File: src/rtl/scan_bist_pkg.sv
// Shared types and constants for the logic-BIST scan controller.
package scan_bist_pkg;

  // Controller states.
  typedef enum logic [2:0] {
    StIdle,
    StShift,
    StCapture,
    StUnload,
    StDone
  } state_e;

  localparam int unsigned DefLfsrW    = 16;
  localparam int unsigned DefMisrW    = 16;
  localparam logic [15:0] DefLfsrSeed = 16'hACE1;
  localparam logic [15:0] DefLfsrPoly = 16'hB400;
  localparam logic [15:0] DefMisrPoly = 16'hB400;

  // Widest register the reference helpers handle; narrower values live in the low bits.
  localparam int unsigned MaxW = 32;
  typedef logic [MaxW-1:0] word_t;

  // One Galois LFSR step: shift right, fold the feedback mask in when bit 0 falls out.
  function automatic word_t lfsr_step(input word_t v, input word_t poly);
    return (v >> 1) ^ (v[0] ? poly : '0);
  endfunction

  // One MISR step: LFSR step, then the serial input is XORed into the MSB of a width-bit register.
  function automatic word_t misr_step(input word_t v, input word_t poly, input logic din,
                                      input int unsigned width);
    return lfsr_step(v, poly) ^ (word_t'(din) << (width - 1));
  endfunction

endpackage

File: src/rtl/scan_lfsr_misr.sv
// Galois shift register with load, enable and a serial XOR input into the MSB.
// Tie din_i low to use it as a pattern LFSR; drive it to use it as a MISR.
module scan_lfsr_misr #(
  parameter int unsigned      Width  = 16,
  parameter logic [Width-1:0] Poly   = '0,
  parameter logic [Width-1:0] RstVal = '0
) (
  input  logic             clk_i,
  input  logic             rst_ni,
  input  logic             load_i,
  input  logic [Width-1:0] load_val_i,
  input  logic             en_i,
  input  logic             din_i,
  output logic [Width-1:0] d_o,
  output logic [Width-1:0] q_o
);

  logic [Width-1:0] q_q, q_d, step;

  // Next value: load wins over a step, otherwise hold.
  always_comb begin
    step = (q_q >> 1) ^ (q_q[0] ? Poly : '0) ^ {din_i, {(Width-1){1'b0}}};
    q_d  = q_q;
    if (load_i) begin
      q_d = load_val_i;
    end else if (en_i) begin
      q_d = step;
    end
  end

  // State register with synchronous active-low reset.
  always_ff @(posedge clk_i) begin
    if (!rst_ni) begin
      q_q <= RstVal;
    end else begin
      q_q <= q_d;
    end
  end

  assign d_o = q_d;
  assign q_o = q_q;

endmodule

File: src/rtl/scan_bist_ctrl.sv
// Logic-BIST scan controller: drives SE/SI into a scan chain from an LFSR and
// compacts the chain's scan-out into a MISR signature, one signature per run.
module scan_bist_ctrl
  import scan_bist_pkg::*;
#(
  parameter int unsigned       CHAIN_LEN = 32,
  parameter int unsigned       PATTERNS  = 16,
  parameter int unsigned       LFSR_W    = DefLfsrW,
  parameter int unsigned       MISR_W    = DefMisrW,
  parameter logic [LFSR_W-1:0] LFSR_SEED = LFSR_W'(DefLfsrSeed),
  parameter logic [LFSR_W-1:0] LFSR_POLY = LFSR_W'(DefLfsrPoly),
  parameter logic [MISR_W-1:0] MISR_POLY = MISR_W'(DefMisrPoly)
) (
  input  logic                              clk_i,
  input  logic                              rst_ni,
  input  logic                              start_i,
  input  logic                              abort_i,
  input  logic                              so_i,
  output logic                              se_o,
  output logic                              si_o,
  output logic                              busy_o,
  output logic                              done_o,
  output logic [MISR_W-1:0]                 signature_o,
  output logic [$clog2(PATTERNS+1)-1:0]     pat_cnt_o
);

  localparam int unsigned      CntW      = $clog2(CHAIN_LEN);
  localparam int unsigned      PatW      = $clog2(PATTERNS + 1);
  localparam logic [CntW-1:0]  LastShift = CntW'(CHAIN_LEN - 1);
  localparam logic [PatW-1:0]  LastPat   = PatW'(PATTERNS - 1);

  state_e            state_q;
  logic              se_q, si_q;
  logic [CntW-1:0]   cnt_q;
  logic [PatW-1:0]   pat_cnt_q;

  logic              start_go;
  logic              lfsr_en, misr_en;
  logic [LFSR_W-1:0] lfsr_d, lfsr_q;
  logic [MISR_W-1:0] misr_d, misr_q;

  // Register control: a run may start only from IDLE/DONE, and ABORT freezes both registers.
  always_comb begin
    start_go = start_i && !abort_i && ((state_q == StIdle) || (state_q == StDone));
    lfsr_en  = !abort_i && (state_q == StShift);
    // The chain only holds a response after the first capture, so the first pattern's
    // shift-in is not compacted.
    misr_en  = !abort_i && (((state_q == StShift) && (pat_cnt_q != '0)) ||
                            (state_q == StUnload));
  end

  scan_lfsr_misr #(
    .Width  (LFSR_W),
    .Poly   (LFSR_POLY),
    .RstVal (LFSR_SEED)
  ) u_lfsr (
    .clk_i      (clk_i),
    .rst_ni     (rst_ni),
    .load_i     (start_go),
    .load_val_i (LFSR_SEED),
    .en_i       (lfsr_en),
    .din_i      (1'b0),
    .d_o        (lfsr_d),
    .q_o        (lfsr_q)
  );

  scan_lfsr_misr #(
    .Width  (MISR_W),
    .Poly   (MISR_POLY),
    .RstVal ('0)
  ) u_misr (
    .clk_i      (clk_i),
    .rst_ni     (rst_ni),
    .load_i     (start_go),
    .load_val_i ('0),
    .en_i       (misr_en),
    .din_i      (so_i),
    .d_o        (misr_d),
    .q_o        (misr_q)
  );

  // FSM, counters and registered SE/SI. SI is loaded with bit 0 of the LFSR value the
  // next cycle will hold, so each SHIFT cycle presents LFSR[0] before the LFSR steps.
  always_ff @(posedge clk_i) begin
    if (!rst_ni) begin
      state_q   <= StIdle;
      se_q      <= 1'b0;
      si_q      <= 1'b0;
      cnt_q     <= '0;
      pat_cnt_q <= '0;
    end else if (abort_i) begin
      state_q <= StIdle;
      se_q    <= 1'b0;
      si_q    <= 1'b0;
      cnt_q   <= '0;
    end else begin
      unique case (state_q)
        StIdle, StDone: begin
          if (start_i) begin
            state_q   <= StShift;
            se_q      <= 1'b1;
            si_q      <= lfsr_d[0];
            cnt_q     <= '0;
            pat_cnt_q <= '0;
          end
        end
        StShift: begin
          if (cnt_q == LastShift) begin
            state_q <= StCapture;
            se_q    <= 1'b0;
            si_q    <= 1'b0;
            cnt_q   <= '0;
          end else begin
            si_q  <= lfsr_d[0];
            cnt_q <= cnt_q + 1'b1;
          end
        end
        StCapture: begin
          pat_cnt_q <= pat_cnt_q + 1'b1;
          se_q      <= 1'b1;
          if (pat_cnt_q == LastPat) begin
            state_q <= StUnload;
            si_q    <= 1'b0;
          end else begin
            state_q <= StShift;
            si_q    <= lfsr_d[0];
          end
        end
        StUnload: begin
          if (cnt_q == LastShift) begin
            state_q <= StDone;
            se_q    <= 1'b0;
            cnt_q   <= '0;
          end else begin
            cnt_q <= cnt_q + 1'b1;
          end
        end
        default: begin
          state_q <= StIdle;
          se_q    <= 1'b0;
          si_q    <= 1'b0;
        end
      endcase
    end
  end

  // Only the LFSR's next LSB and the MISR's current value leave this block.
  logic unused_regs;
  assign unused_regs = ^{lfsr_q, lfsr_d[LFSR_W-1:1], misr_d};

  assign se_o        = se_q;
  assign si_o        = si_q;
  assign busy_o      = (state_q == StShift) || (state_q == StCapture) || (state_q == StUnload);
  assign done_o      = (state_q == StDone);
  assign signature_o = misr_q;
  assign pat_cnt_o   = pat_cnt_q;

endmodule

File: config.mk
export PLATFORM = asap7
export DESIGN_NAME = scan_bist_ctrl
export DESIGN_NICKNAME = d
export VERILOG_FILES = /design/src/rtl/scan_bist_pkg.sv /design/src/rtl/scan_lfsr_misr.sv /design/src/rtl/scan_bist_ctrl.sv
export SDC_FILE = /design/constraint.sdc
export NUM_CORES = 1
export LEC_CHECK = 0
export BUFFER_PORTS_ARGS = -buffer_cell BUFx2_ASAP7_75t_R
export CORE_MARGIN = 0.5
export CORE_UTILIZATION = 53
export CORNER = BC
export CTS_BUF_LIST = BUFx16f_ASAP7_75t_R
export DETAILED_ROUTE_END_ITERATION = 8
export GPL_TIMING_DRIVEN = 0
export PLACE_DENSITY = 0.8
export SYNTH_ARGS = -nofsm -noshare
export SYNTH_HDL_FRONTEND = slang
export SYNTH_HIERARCHICAL = 1
export SYNTH_MINIMUM_KEEP_SIZE = 0
export SYNTH_SLANG_ARGS = --single-unit
File: constraint.sdc
# times in ps, capacitances in fF
create_clock -name clk_i -period 380 [get_ports clk_i]
set_input_delay 38 -clock clk_i [delete_from_list [all_inputs] [get_ports clk_i]]
set_output_delay 38 -clock clk_i [all_outputs]
set_load 2 [all_outputs]
======== Word level (Yosys, flattened, before mapping) ========
Cells that the tools add are included.
storage, ports and cells
  register bits after elaboration ......... 47
  bits in latches ......................... 0
  memory bits (writable) .................. 0
  bits in read-only memories .............. 0
  logic and storage cells ................. 69
  memories kept ........................... 0
cells by class
  add/sub/neg operators ................... 2
  $mul .................................... 0
  divide/modulo/power cells ............... 0
  order comparisons ....................... 0
  equal/unequal tests ..................... 10
  shift operators ......................... 0
  mux-type cells .......................... 20
  bitwise operators ....................... 6
  reductions and logical operators ........ 23
operators by type and width
  operator                                                                  number
  16-bit 2-to-1 mux                                                         2
  15-bit by 16-bit XOR with 16-bit output                                   2
  5-bit one-hot mux with 2 select lines                                     2
  16-bit XOR                                                                1
  3-bit one-hot mux with 4 select lines                                     1
  5-bit by 1-bit adder with 5-bit output (second input constant)            2
  5-bit 2-to-1 mux                                                          2
  3-bit 2-to-1 mux                                                          3
  2-bit OR reduction                                                        4
  1-bit 2-to-1 mux                                                          7
  3-bit by 2-bit equality test with 1-bit output (second input constant)    2
  2-bit by 1-bit inequality test with 1-bit output (second input constant)  3
  2-bit AND reduction                                                       3
  3-bit AND reduction                                                       2
  5-bit by 4-bit equality test with 1-bit output (second input constant)    1
  5-bit equality test (second input constant)                               1
  1-bit logical AND                                                         5
  5-bit nonzero test                                                        1
  1-bit logical OR                                                          4
  1-bit one-hot mux with 4 select lines                                     1
  2-bit nonzero test                                                        2
  3-bit by 1-bit equality test with 1-bit output (second input constant)    1
  3-bit equality test (second input constant)                               1
  3-bit zero test                                                           1
  other kinds (5)                                                           7

======== Longest topological paths before layout ========
Gate-level depths: netlist of the first run.
  word-level depth ........................ 6
  gate-level depth with buffers ........... 9

======== Cells and area by module ========
Netlist of the first run, hierarchy kept.
by module, submodules not included
  module                    times used  cells an instance  area an instance (µm²)  sequential area each (µm²)
  scan_lfsr_misr at u_lfsr  1           128                14.886                  4.666
  scan_lfsr_misr at u_misr  1           125                14.434                  4.666
  scan_bist_ctrl            1           106                12.728                  4.082

======== Least setup slack after synthesis of the first run ========
Ideal clock, no wire load.
  path kind ............................... reg-to-reg
  start ................................... reg state_q[0]
  end ..................................... reg si_q (netlist: si_o)
  data arrival time ....................... 197.9 ps
  data required time ...................... 364.6 ps
  slack ................................... 166.7 ps
  cell stages (with the launch flop) ...... 9
  period minus slack after synthesis ...... 213.3 ps
  cells stage by stage .................... DFFHQNx1 BUFx4f INVx2 AND4x1 BUFx6f OA211x2 AO21x1 AND4x1 AO32x1
on the way
  word-level cells in the longest chain between the ends .. 6
  elaborated cells between the ends (all ways) .. 18
ends and longest elaborated chain
  element                                           RTL line                                                            text
  from (decl)                                       scan_bist_ctrl.sv:32                                                state_e state_q;
  from (signal assigned)                            scan_bist_ctrl.sv:86                                                state_q <= StIdle;
  from (signal assigned)                            scan_bist_ctrl.sv:92                                                state_q <= StIdle;
  from (signal assigned)                            scan_bist_ctrl.sv:100                                               state_q <= StShift;
  3-bit by 1-bit equality test with 1-bit output *  scan_bist_ctrl.sv:45                                                lfsr_en = !abort_i && (state_q == StShift);
  1-bit logical AND *                               scan_bist_ctrl.sv:45
  named net lfsr_en                                 scan_bist_ctrl.sv:38                                                logic lfsr_en, misr_en;
  1-bit 2-to-1 mux *                                scan_lfsr_misr.sv:26                                                end else if (en_i) begin
  1-bit 2-to-1 mux *                                scan_lfsr_misr.sv:24                                                if (load_i) begin
  named net lfsr_d[0]                               scan_bist_ctrl.sv:39                                                logic [LFSR_W-1:0] lfsr_d, lfsr_q;
  1-bit 2-to-1 mux (on tied branches)               scan_bist_ctrl.sv:121, scan_bist_ctrl.sv:99, scan_bist_ctrl.sv:108
  1-bit one-hot mux with 4 select lines *           scan_bist_ctrl.sv:97                                                unique case (state_q)
  to (signal assigned)                              scan_bist_ctrl.sv:102                                               si_q <= lfsr_d[0];
  to (signal assigned)                              scan_bist_ctrl.sv:114                                               si_q <= lfsr_d[0];
  to (signal assigned)                              scan_bist_ctrl.sv:126                                               si_q <= lfsr_d[0];
  to (decl)                                         scan_bist_ctrl.sv:33                                                logic se_q, si_q;
Mark *: on every way through the listed nets, which the timed path passes. The rest lies on a longest branch. The select of a mux whose other input is x is not followed.
A chain may end at the register's enable or synchronous reset.

======== Worst setup path in the final report of the first run ========
Same ends and word-level chain as after synthesis.

==> results of run 1 <==
[layout make-up]
cell class / count / share of cell area [%]
Multi-Input combinational cell: 209 / 46.1
Clock buffer: 5 / 3.47
Clock inverter: 3 / 0.441
Timing Repair Buffer: 29 / 4.57
Inverter: 49 / 4.85
Buffer: 19 / 4.41
Tie cell: 34 / 3.21
Tap cell: 62 / 3.91
Sequential cell: 46 / 29.0
[flip-flops by register name, indices dropped and copies added (netlist names)]
name        flops
cnt_q           5
pat_cnt_o       5
si_o            1
state_q         3
u_lfsr/q_o     16
u_misr/q_o     16
[how the worst min path moves through the flow]
stage,start,end,slack (ps),depth (start not counted)
after floorplan,rst_ni,u_misr/q_o[10],38,1
after global placement,cnt_q[4],cnt_q[4],40,1
after detailed placement,cnt_q[4],cnt_q[4],40,1
after CTS,rst_ni,u_misr/q_o[10],34,2
after global routing,rst_ni,u_misr/q_o[10],34,2
final,rst_ni,pat_cnt_o[1],34,2
[worst max-delay path, cell delays in order, from the launching register on]
cell and delay [ps]:
DFFHQNx1 36, BUFx4f 19, INVx2 14, AND4x1 42
BUFx6f 23, OA211x2 21, AO21x1 13, AND4x1 20
AO32x1 18
[through the flow]
step	area (um2)	cells	utilization (%)	hold slack, ps
3_3_place_gp	44.5	448	62.2	40.3
4_1_cts	46.3	456	64.8	33.9
3_5_place_dp	44.5	448	62.2	39.9
2_1_floorplan	40.5	357	-	37.5
5_1_grt	46.3	456	64.8	34.4
6_report	46.3	456	64.8	33.9
[layer usage]
layer	track usage, %	routed length, um	vias up
M4	1.83	33	23
M5	2.57	14	0
M1	-	-	1176
M3	18.6	299	99
M2	21.1	257	1382
M7	0	0	-
M6	0	0	0
[report_power, final]
part           internal (W)  switching (W)
clock network      0.000123      0.0000745
logic             0.0000427      0.0000345
registers          0.000196     0.00000760
==> impl_summary.md, run 1 <==
Power
The worst ir drop on vdd is 4.23 mV. The total power of the final layout is 0.000479 W. The power density normalized to cell area is 10400 nW/um2. Summed over all cells, the static leakage comes to 32.5 nW.

Setup path
The launch point of the worst reg-to-reg path is state_q[0]. The type of element capturing the critical path is a register. The worst register-to-register path has a depth of 8. The critical path launch point type is a register. The startpoint-to-endpoint class of the critical path is register to register. The worst setup slack for register-to-register paths is 161 ps. The end of the worst register-to-register path is si_o. Of all nets on the critical path, the largest fanout is 10. The data required time of the worst path is roughly 400 ps.

The last element of the critical path is si_o. Data on the critical path arrives at its endpoint at 241 ps. Tracing the worst setup path back leads to its startpoint at state_q[0].

Placed design
During placement, the flow inserted port buffers numbering 29. Routability-driven placement finished with a final weighted congestion of 0.549. Timing analysis after detailed placement gives a worst setup slack of 156 ps. Detailed placement finished with a half-perimeter wire length of 446 um.

Finish
The area occupied by multi-input gates is 21.3 um2. Compared with the post-synthesis result, the final layout area differs by 18.2%. The antenna cell count is 0.

Cells with a size suffix above 1 make up 44.7% of the layout. The number of fill cells in the layout is 400. The library cells used most frequently in the layout, excluding fill and tap cells, are DFFHQNx1, INVx1, BUFx2. The leading cell type in the layout, fill and taps excluded is DFFHQNx1. At the end of the flow, the number of nets in the layout was 398. The register area is around 13 um2.

Run
The max-cap violation count is 0.

Yosys
The post-synthesis cell count is 325. The total standard cell area after synthesis is around 39 um2. The Yosys warning count is 34. The average size of a mapped cell is 0.120 um2.

Drt
The detailed-route wire length is slightly above 600 um. The overall via count from detail_route is 2680. The count of nets left with antenna violations once routing finished came out at 0. In this run, the number of DRC markers left after iteration 0 of detailed routing was 19.

The DRC violation count after routing is 0. The first-pass iteration count of the detailed router is 4. The average vias per placed instance is 5.88. The wire length per cell is approximately 1.3 um.

CTS
The clock transition at the registers of the reported paths is 10 ps. The longest clock path from root to sink contains 2 buffers. The quantity of hold-fixing buffers added after cts is 0. The root cell of the clock tree is BUFx16f. The total CTS buffers is 5.

The total of cells resized after clock tree synthesis is 0. For the worst-skew pair, the clock arrives at the later sink with an insertion delay of 32 ps. CTS saw 46 sinks. CTS built an H-tree with a depth of 2.

The number of setup buffers added after CTS is 0. The clock tree from TritonCTS is built.

GRT
The global-route usage over all layers is 9.10%. The wire length of the first global-routing pass is 1080 um. Entering global routing, the biggest net connects 15 pins. The via count of the first global-routing pass was 2644. The total global routing overflow is 0.

Floorplan
The die area is 92.0 um2. After floorplanning, the core was sized to cover 71.4 um2. After floorplanning, the core was divided into 31 placement rows.

The initial utilization of the core area, before any placement, comes to a little over half. The die is approximately 9.6 um tall. In this run the count of I/O pins placed on the die edge is 30. The chip width is around 9.6 um.

STA
Setup total negative slack on the finished layout was measured at 0 ps. The setup skew after layout is 2.81 ps. The number of hold violations in the final report is 0. The final setup slack of the worst path is 161 ps. Setup repair after global routing left no endpoint under its margin. The achievable clock frequency is 4570 MHz. The max-slew violation total from the final report is 0. After layout, the worst path uses roughly 58% of the clock period.

The post-layout minimum cycle time is 219 ps. At the pin with the least slew margin, the transition time is 50.2 ps. The worst slew margin relative to its limit is 84.3%.

The final-report setup violation count is 0.

Outcome
The run finished with clean final reports.

Min path
The path class of the tightest hold or removal check is input port to register.
Note: power is estimated with default switching activity, not from simulation.
==> run 2, diff against run 1 <==
Settings changed: PLACE_DENSITY 0.8 to 0.83.
Clock period 380 ps to 200 ps, I/O delays scaled along.
==> impl_summary.md, run 2 (same netlist as run 1, synthesis figures left out) <==
Outcome
Result of the run: finished, final reports clean (unchanged).

Placed design
The port buffer count is 29 (unchanged). The HPWL after detailed placement is 452 um (was 446 um). The area of placed instances is 44.5 um2 (about the same). The routability congestion estimate is 0.539 (was 0.549).

STA
The post-layout minimum cycle time is 194 ps (was 219 ps). The max-slew violation total from the final report is 0 (unchanged). The final critical-path share of the clock period came to 97.1% (was 57.6%).

Setup repair after global routing missed its margin: false (unchanged). The number of hold violations in the final report is 0 (unchanged). The achievable clock frequency is 5150 MHz (was 4570 MHz). The final-report setup violation count is 0 (unchanged). The setup total negative slack is 0 ps (unchanged). The transition time at the pin with the least slew margin was 49.4 ps (was 50.2 ps).

The setup skew after layout is 2.41 ps (was 2.81 ps). The worst slew margin relative to its limit was 84.6% (was 84.3%).

Drt
The DRC violation count after routing is 0 (unchanged). The first-pass iteration count of the detailed router was 4 (unchanged). The wire length on M2 is 258 um (was 257 um).

The length of routed M4 wiring is 37 um (was 33 um). The average vias per placed instance is 6.06 (was 5.88). The amount of wire on M3 after detailed routing was 327 um (was 299 um). The wire length per cell came to 1.38 um (was 1.32 um). The overall via count from detail_route is 2818 (was 2680). The number of DRC markers after the initial detailed-route iteration is 52 (was 19).

The antenna violation net count after detailed routing is 0 (unchanged). The detailed-route wire length came to 641 um (was 604 um).

Power
The share of total power in the clock network is 41.2% (was 41.3%). The internal power component is 0.000690 W (was 0.000362 W). The switching power is 0.000224 W (was 0.000117 W). The worst ir drop on vdd is 9.92 mV (was 4.23 mV). The power density normalized to cell area was 19300 nW/um2 (was 10400 nW/um2). The portion of total power attributed to sequential cells came to 42.4% (was 42.6%).

The total leakage power is 34.1 nW (was 32.5 nW). The part of the total power dissipated in combinational logic is 16.4% (was 16.1%). The switching fraction of total power is 24.5% (was 24.3%).

Floorplan
The count of boundary I/O pins came to 30 (unchanged). The die area is 92.0 um2 (unchanged). The chip width came to 9.59 um (unchanged). The height of the chip came to 9.59 um (unchanged). The number of standard-cell rows in the floorplan came to 31 (unchanged).

The initial cell density of the core is 54.8% (unchanged). The area of the core is 71.4 um2 (unchanged).

CTS
The quantity of hold-fixing buffers added after cts is 0 (unchanged). The total CTS buffers is 5 (unchanged). The maximum buffer depth of the clock tree is 2 (unchanged).

The clock transition at the registers of the reported paths is 9 ps (was 10 ps). The clock tree from TritonCTS is built (unchanged). The insertion delay to the later sink of the worst-skew pair is 32 ps (about the same). The CTS H-tree depth is 2 (unchanged). The root cell of the clock tree is BUFx16f (unchanged).

The number of sinks handled by clock tree synthesis is 46 (unchanged).

Min path
The class of the worst hold path was input port to register (unchanged).

Finish
The antenna cell count came to 0 (unchanged). The ratio of cells with drive above 1 in the final layout is 46.4% (was 44.7%). Commonest non-fill, non-tap cells in the layout: DFFHQNx1, INVx1, BUFx2 (unchanged). The final net count is 407 (was 398). The area growth from synthesis to layout came to 20.8% (was 18.2%). The cell area after layout came to 47.3 um2 (was 46.3 um2). The leading cell type in the layout, fill and taps excluded is DFFHQNx1 (unchanged).

Setup path
The startpoint of the most critical setup path is state_q[1] (was state_q[0]). The data required time of the worst path is 228 ps (was 403 ps). The last element of the critical path is u_misr/q_o[7] (was si_o). The worst setup slack for register-to-register paths is 6 ps (was 161 ps). The biggest fanout along the worst timing path is 7 (was 10). The startpoint-to-endpoint class of the critical path is register to register (unchanged). The launch point of the worst reg-to-reg path is state_q[1] (was state_q[0]). The type of element capturing the critical path is a register (unchanged). The critical path launch point type is a register (unchanged). The data arrival time of the critical path is 222 ps (was 241 ps).

The end of the worst register-to-register path was u_misr/q_o[7] (was si_o). The count of cells along the worst register-to-register path is 9 (was 8).

GRT
The maximum number of pins on one net before global-route repair is 15 (unchanged). The via count of the first global-routing pass was 2627 (was 2644). The global-route usage over all layers was 8.96% (was 9.10%).

The total global routing overflow is 0 (unchanged). The wire length of the first global-routing pass came to 1070 um (was 1080 um).

Run
The max-cap violation count is 0 (unchanged).
[run 2: worst min path at each step]
| stage | startpoint | endpoint | slack [ps] | cells past startpoint |
|---|---|---|---|---|
| floorplan | rst_ni | u_misr/q_o[10] | 20 | 1 |
| global placement | cnt_q[4] | cnt_q[4] | 40 | 1 |
| detailed placement | cnt_q[4] | cnt_q[4] | 41 | 1 |
| CTS | rst_ni | u_misr/q_o[10] | 14 | 2 |
| global route | rst_ni | u_misr/q_o[9] | 16 | 2 |
| finish | rst_ni | u_misr/q_o[9] | 15 | 2 |
[run 2: layer usage]
layer	GRT usage (%)	share of wire (%)	vias up
M7	0	0	-
M3	18.4	51	115
M4	2.24	5.8	25
M1	-	-	1194
M2	20.6	40	1484
M5	2.33	2.8	0
M6	0	0	0
[run 2: area by class of cell]
class                           count  area [um2]
Buffer                             19        2.16
Clock buffer                        5        1.60
Clock inverter                      3       0.190
Fill cell                         371        24.1
Inverter                           49        2.29
Multi-Input combinational cell    209        21.4
Sequential cell                    46        13.4
Tap cell                           62        1.81
Tie cell                           34        1.49
Timing Repair Buffer               38        2.90
[run 2: power groups by stage]
stage / logic (W) / clock network, W / registers, W
global placement: 0.000146 / 0 / 0.000396
global route: 0.000157 / 0.000386 / 0.000389
finish: 0.000150 / 0.000376 / 0.000388
floorplan: 0.000125 / 0 / 0.000395
CTS: 0.000148 / 0.000378 / 0.000388
detailed placement: 0.000147 / 0 / 0.000396
[run 2: what timing repair did]
| action | in CTS | in global routing |
|---|---|---|
| endpoints found under the setup margin | 2 | 17 |
| hold endpoints to repair | 0 | 0 |
| gates cloned | 0 | 1 |
| setup buffers | 1 | 7 |
| pin swaps | 0 | 1 |
| resized for setup | 1 | 4 |
[run 2: stage by stage]
stage | setup WS, ps | util (%) | instances | hold slack, ps | power [W]
floorplan | 0.359 | - | 357 | 19.5 | 0.000520
global placement | -10.1 | 62.4 | 448 | 40.1 | 0.000542
detailed placement | -9.48 | 62.4 | 448 | 40.5 | 0.000543
CTS | -0.0813 | 65.1 | 457 | 14.2 | 0.000914
global route | 0.579 | 66.2 | 465 | 16.0 | 0.000931
finish | 5.87 | 66.2 | 465 | 14.7 | 0.000914
[run 2: worst max-delay path, stage by stage, from the launching register on]
cell,delay (ps)
DFFHQNx1,37
BUFx6f,17
AND4x1,13
AND3x1,12
OR4x1,29
INVx2,12
BUFx3,19
NAND2x1,6
OA211x2,27
OA21x2,17
==> run 3, diff against run 2 <==
Settings changed: PLACE_DENSITY 0.83 to default, PLACE_DENSITY_LB_ADDON from default to 0.25.
==> impl_summary.md, run 3 (same netlist as run 1, synthesis figures left out) <==
Outcome
Result of the run: finished, final reports clean (unchanged).

CTS
The maximum buffer depth of the clock tree is 2 (unchanged). The total CTS buffers is 5 (unchanged). The number of sinks handled by clock tree synthesis is 46 (unchanged). The root cell of the clock tree is BUFx16f (unchanged). The CTS H-tree depth came to 2 (unchanged). The clock tree from TritonCTS is built (unchanged). The insertion delay to the later sink of the worst-skew pair is 32 ps (about the same). The clock transition at the registers of the reported paths is 10 ps (was 9 ps).

STA
The max-slew violation total from the final report came to 0 (unchanged). The number of hold violations in the final report came to 0 (unchanged). The transition time at the pin with the least slew margin is 49.8 ps (was 49.4 ps). Setup repair after global routing missed its margin: false (unchanged). The setup skew after layout is 2.67 ps (was 2.41 ps). The achievable clock frequency is 5070 MHz (was 5150 MHz). The post-layout minimum cycle time was 197 ps (was 194 ps).

The final-report setup violation count is 0 (unchanged). The worst slew margin relative to its limit is 84.4% (was 84.6%). The final critical-path share of the clock period was 98.6% (was 97.1%). The worst hold-check slack was 15.9 ps (was 14.7 ps). The final setup slack of the worst path is 2.84 ps (was 5.87 ps).

Floorplan
The count of boundary I/O pins came to 30 (unchanged). The height of the chip is 9.59 um (unchanged). The initial cell density of the core is 54.8% (unchanged). The chip width came to 9.59 um (unchanged). The die area was 92.0 um2 (unchanged). The number of standard-cell rows in the floorplan is 31 (unchanged).

The area of the core is 71.4 um2 (unchanged).

Finish
The cell area after layout is 47.1 um2 (was 47.3 um2). The ratio of cells with drive above 1 in the final layout is 45.8% (was 46.4%). The final net count is 405 (was 407). The antenna cell count was 0 (unchanged). The number of fill cells in the layout was 384 (was 371). The utilization of the core after routing is 65.9% (was 66.2%).

Commonest non-fill, non-tap cells in the layout: INVx1, DFFHQNx1, BUFx2 (was DFFHQNx1, INVx1, BUFx2). The area growth from synthesis to layout is 20.3% (was 20.8%).

Setup path
The startpoint-to-endpoint class of the critical path was register to register (unchanged). The type of element capturing the critical path was a register (unchanged). The critical path launch point type is a register (unchanged). The end of the worst register-to-register path is u_misr/q_o[14] (was u_misr/q_o[7]). The data arrival time of the critical path is 224 ps (was 222 ps). The count of cells along the worst register-to-register path came to 9 (unchanged).

The biggest fanout along the worst timing path came to 10 (was 7). The launch point of the worst reg-to-reg path is state_q[1] (unchanged). The data required time of the worst path is 227 ps (was 228 ps).

The worst setup slack for register-to-register paths is 3 ps (was 6 ps).

GRT
The global-route usage over all layers is 9.10% (was 8.96%). The M4 layer usage reported by global route is 2.15% (was 2.24%). The highest-utilization routing layer at the global route stage is M2 (unchanged). The wire length of the first global-routing pass is 1090 um (was 1070 um). The M3 routing resource usage after global routing is 18.9% (was 18.4%). The maximum number of pins on one net before global-route repair was 14 (was 15). The via count of the first global-routing pass came to 2625 (was 2627). The M2 global-route usage is 20.6% (about the same). The total global routing overflow is 0 (unchanged).

Min path
The class of the worst hold path is input port to register (unchanged). The worst hold path stage count is 2 (unchanged). The launch instance of the worst min-delay path is rst_ni (unchanged).

The endpoint of the worst hold path was pat_cnt_o[1] (was u_misr/q_o[9]).

Drt
The wire length per cell is 1.39 um (was 1.38 um). The antenna violation net count after detailed routing was 0 (unchanged). The detailed-route wire length is 640 um (was 641 um). The number of DRC markers after the initial detailed-route iteration is 15 (was 52). The average vias per placed instance is 5.93 (was 6.06). The DRC violation count after routing is 0 (unchanged). The overall via count from detail_route came to 2740 (was 2818). The first-pass iteration count of the detailed router came to 3 (was 4).

Power
The power density normalized to cell area is 19100 nW/um2 (was 19300 nW/um2). The total leakage power was 33.9 nW (was 34.1 nW). The total power of the final layout came to 0.000900 W (was 0.000914 W). The worst ir drop on vdd was 6.46 mV (was 9.92 mV).

Placed design
The HPWL after detailed placement was 460 um (was 452 um). The routability congestion estimate is 0.537 (was 0.539). The area of placed instances is 44.5 um2 (unchanged).

The pre-CTS setup slack came to -11.7 ps (was -9.48 ps). The port buffer count is 29 (unchanged).

Run
The max-cap violation count is 0 (unchanged).
[run 3: changes by cell type in the layout (fill, tap and decap cells not counted)]
cell      change
DFFHQNx2      +1
DFFHQNx1      -1
INVx2         -2
BUFx6f        +1
INVx3         -1
BUFx3         -3
INVx1         +2
[run 3: metal layers]
metal / vias to the layer above / part of all wire [%] / wire, um
M4: 23 / 5.3 / 34
M3: 103 / 50 / 322
M2: 1425 / 42 / 266
M5: 0 / 2.5 / 16
M7: - / 0 / 0
M6: 0 / 0 / 0
M1: 1189 / - / -
[run 3: how the worst max path moves through the flow]
stage,from,to,slack [ps],depth (start not counted)
final,state_q[1],u_misr/q_o[14],3,9
after global routing,state_q[0],si_o,0.2,8
after CTS,state_q[0],si_o,3,8
after detailed placement,state_q[1],si_o,-12,8
after global placement,state_q[1],si_o,-12,8
after floorplan,state_q[0],si_o,0.4,8
[run 3: critical path: stages, from the launching register on]
cell and delay [ps]:
DFFHQNx1 37, BUFx6f 17, AND4x1 13, AND3x1 12
OR4x1 29, INVx2 10, BUFx6f 18, NAND2x1 7
OA211x2 27, OA21x2 17
[run 3: timing repair]
action                     in CTS  in global routing
setup buffers                   1                  6
hold buffers                    0                  0
pin swaps                       0                  0
resized for setup               4                  1
setup endpoints to repair      11                  4
hold endpoints to repair        0                  0
[run 3: report_power, final]
part / internal [W] / leakage, nW / total (W) / switching (W)
clock: 0.000230 / 1.66 / 0.000362 / 0.000132
sequential: 0.000373 / 7.33 / 0.000387 / 0.0000144
combinational: 0.0000836 / 24.9 / 0.000150 / 0.0000667
[run 3: metrics by stage]
step / std cells / setup TNS, ps
after floorplan: 357 / 0
after global placement: 448 / -26.7
after detailed placement: 448 / -27.6
after CTS: 456 / 0
after global routing: 462 / 0
final: 462 / 0
[run 3: area by class of cell]
type	count	area [um2]	area share, %
multi-input cells	209	21.4	45.5
flip-flops and latches	46	13.4	28.5
repair buffers	36	2.78	5.92
inverters	49	2.29	4.86
plain buffers	19	2.16	4.58
well taps	62	1.81	3.84
clock buffers	5	1.60	3.41
tie cells	34	1.49	3.16
clock inverters	2	0.0875	0.186
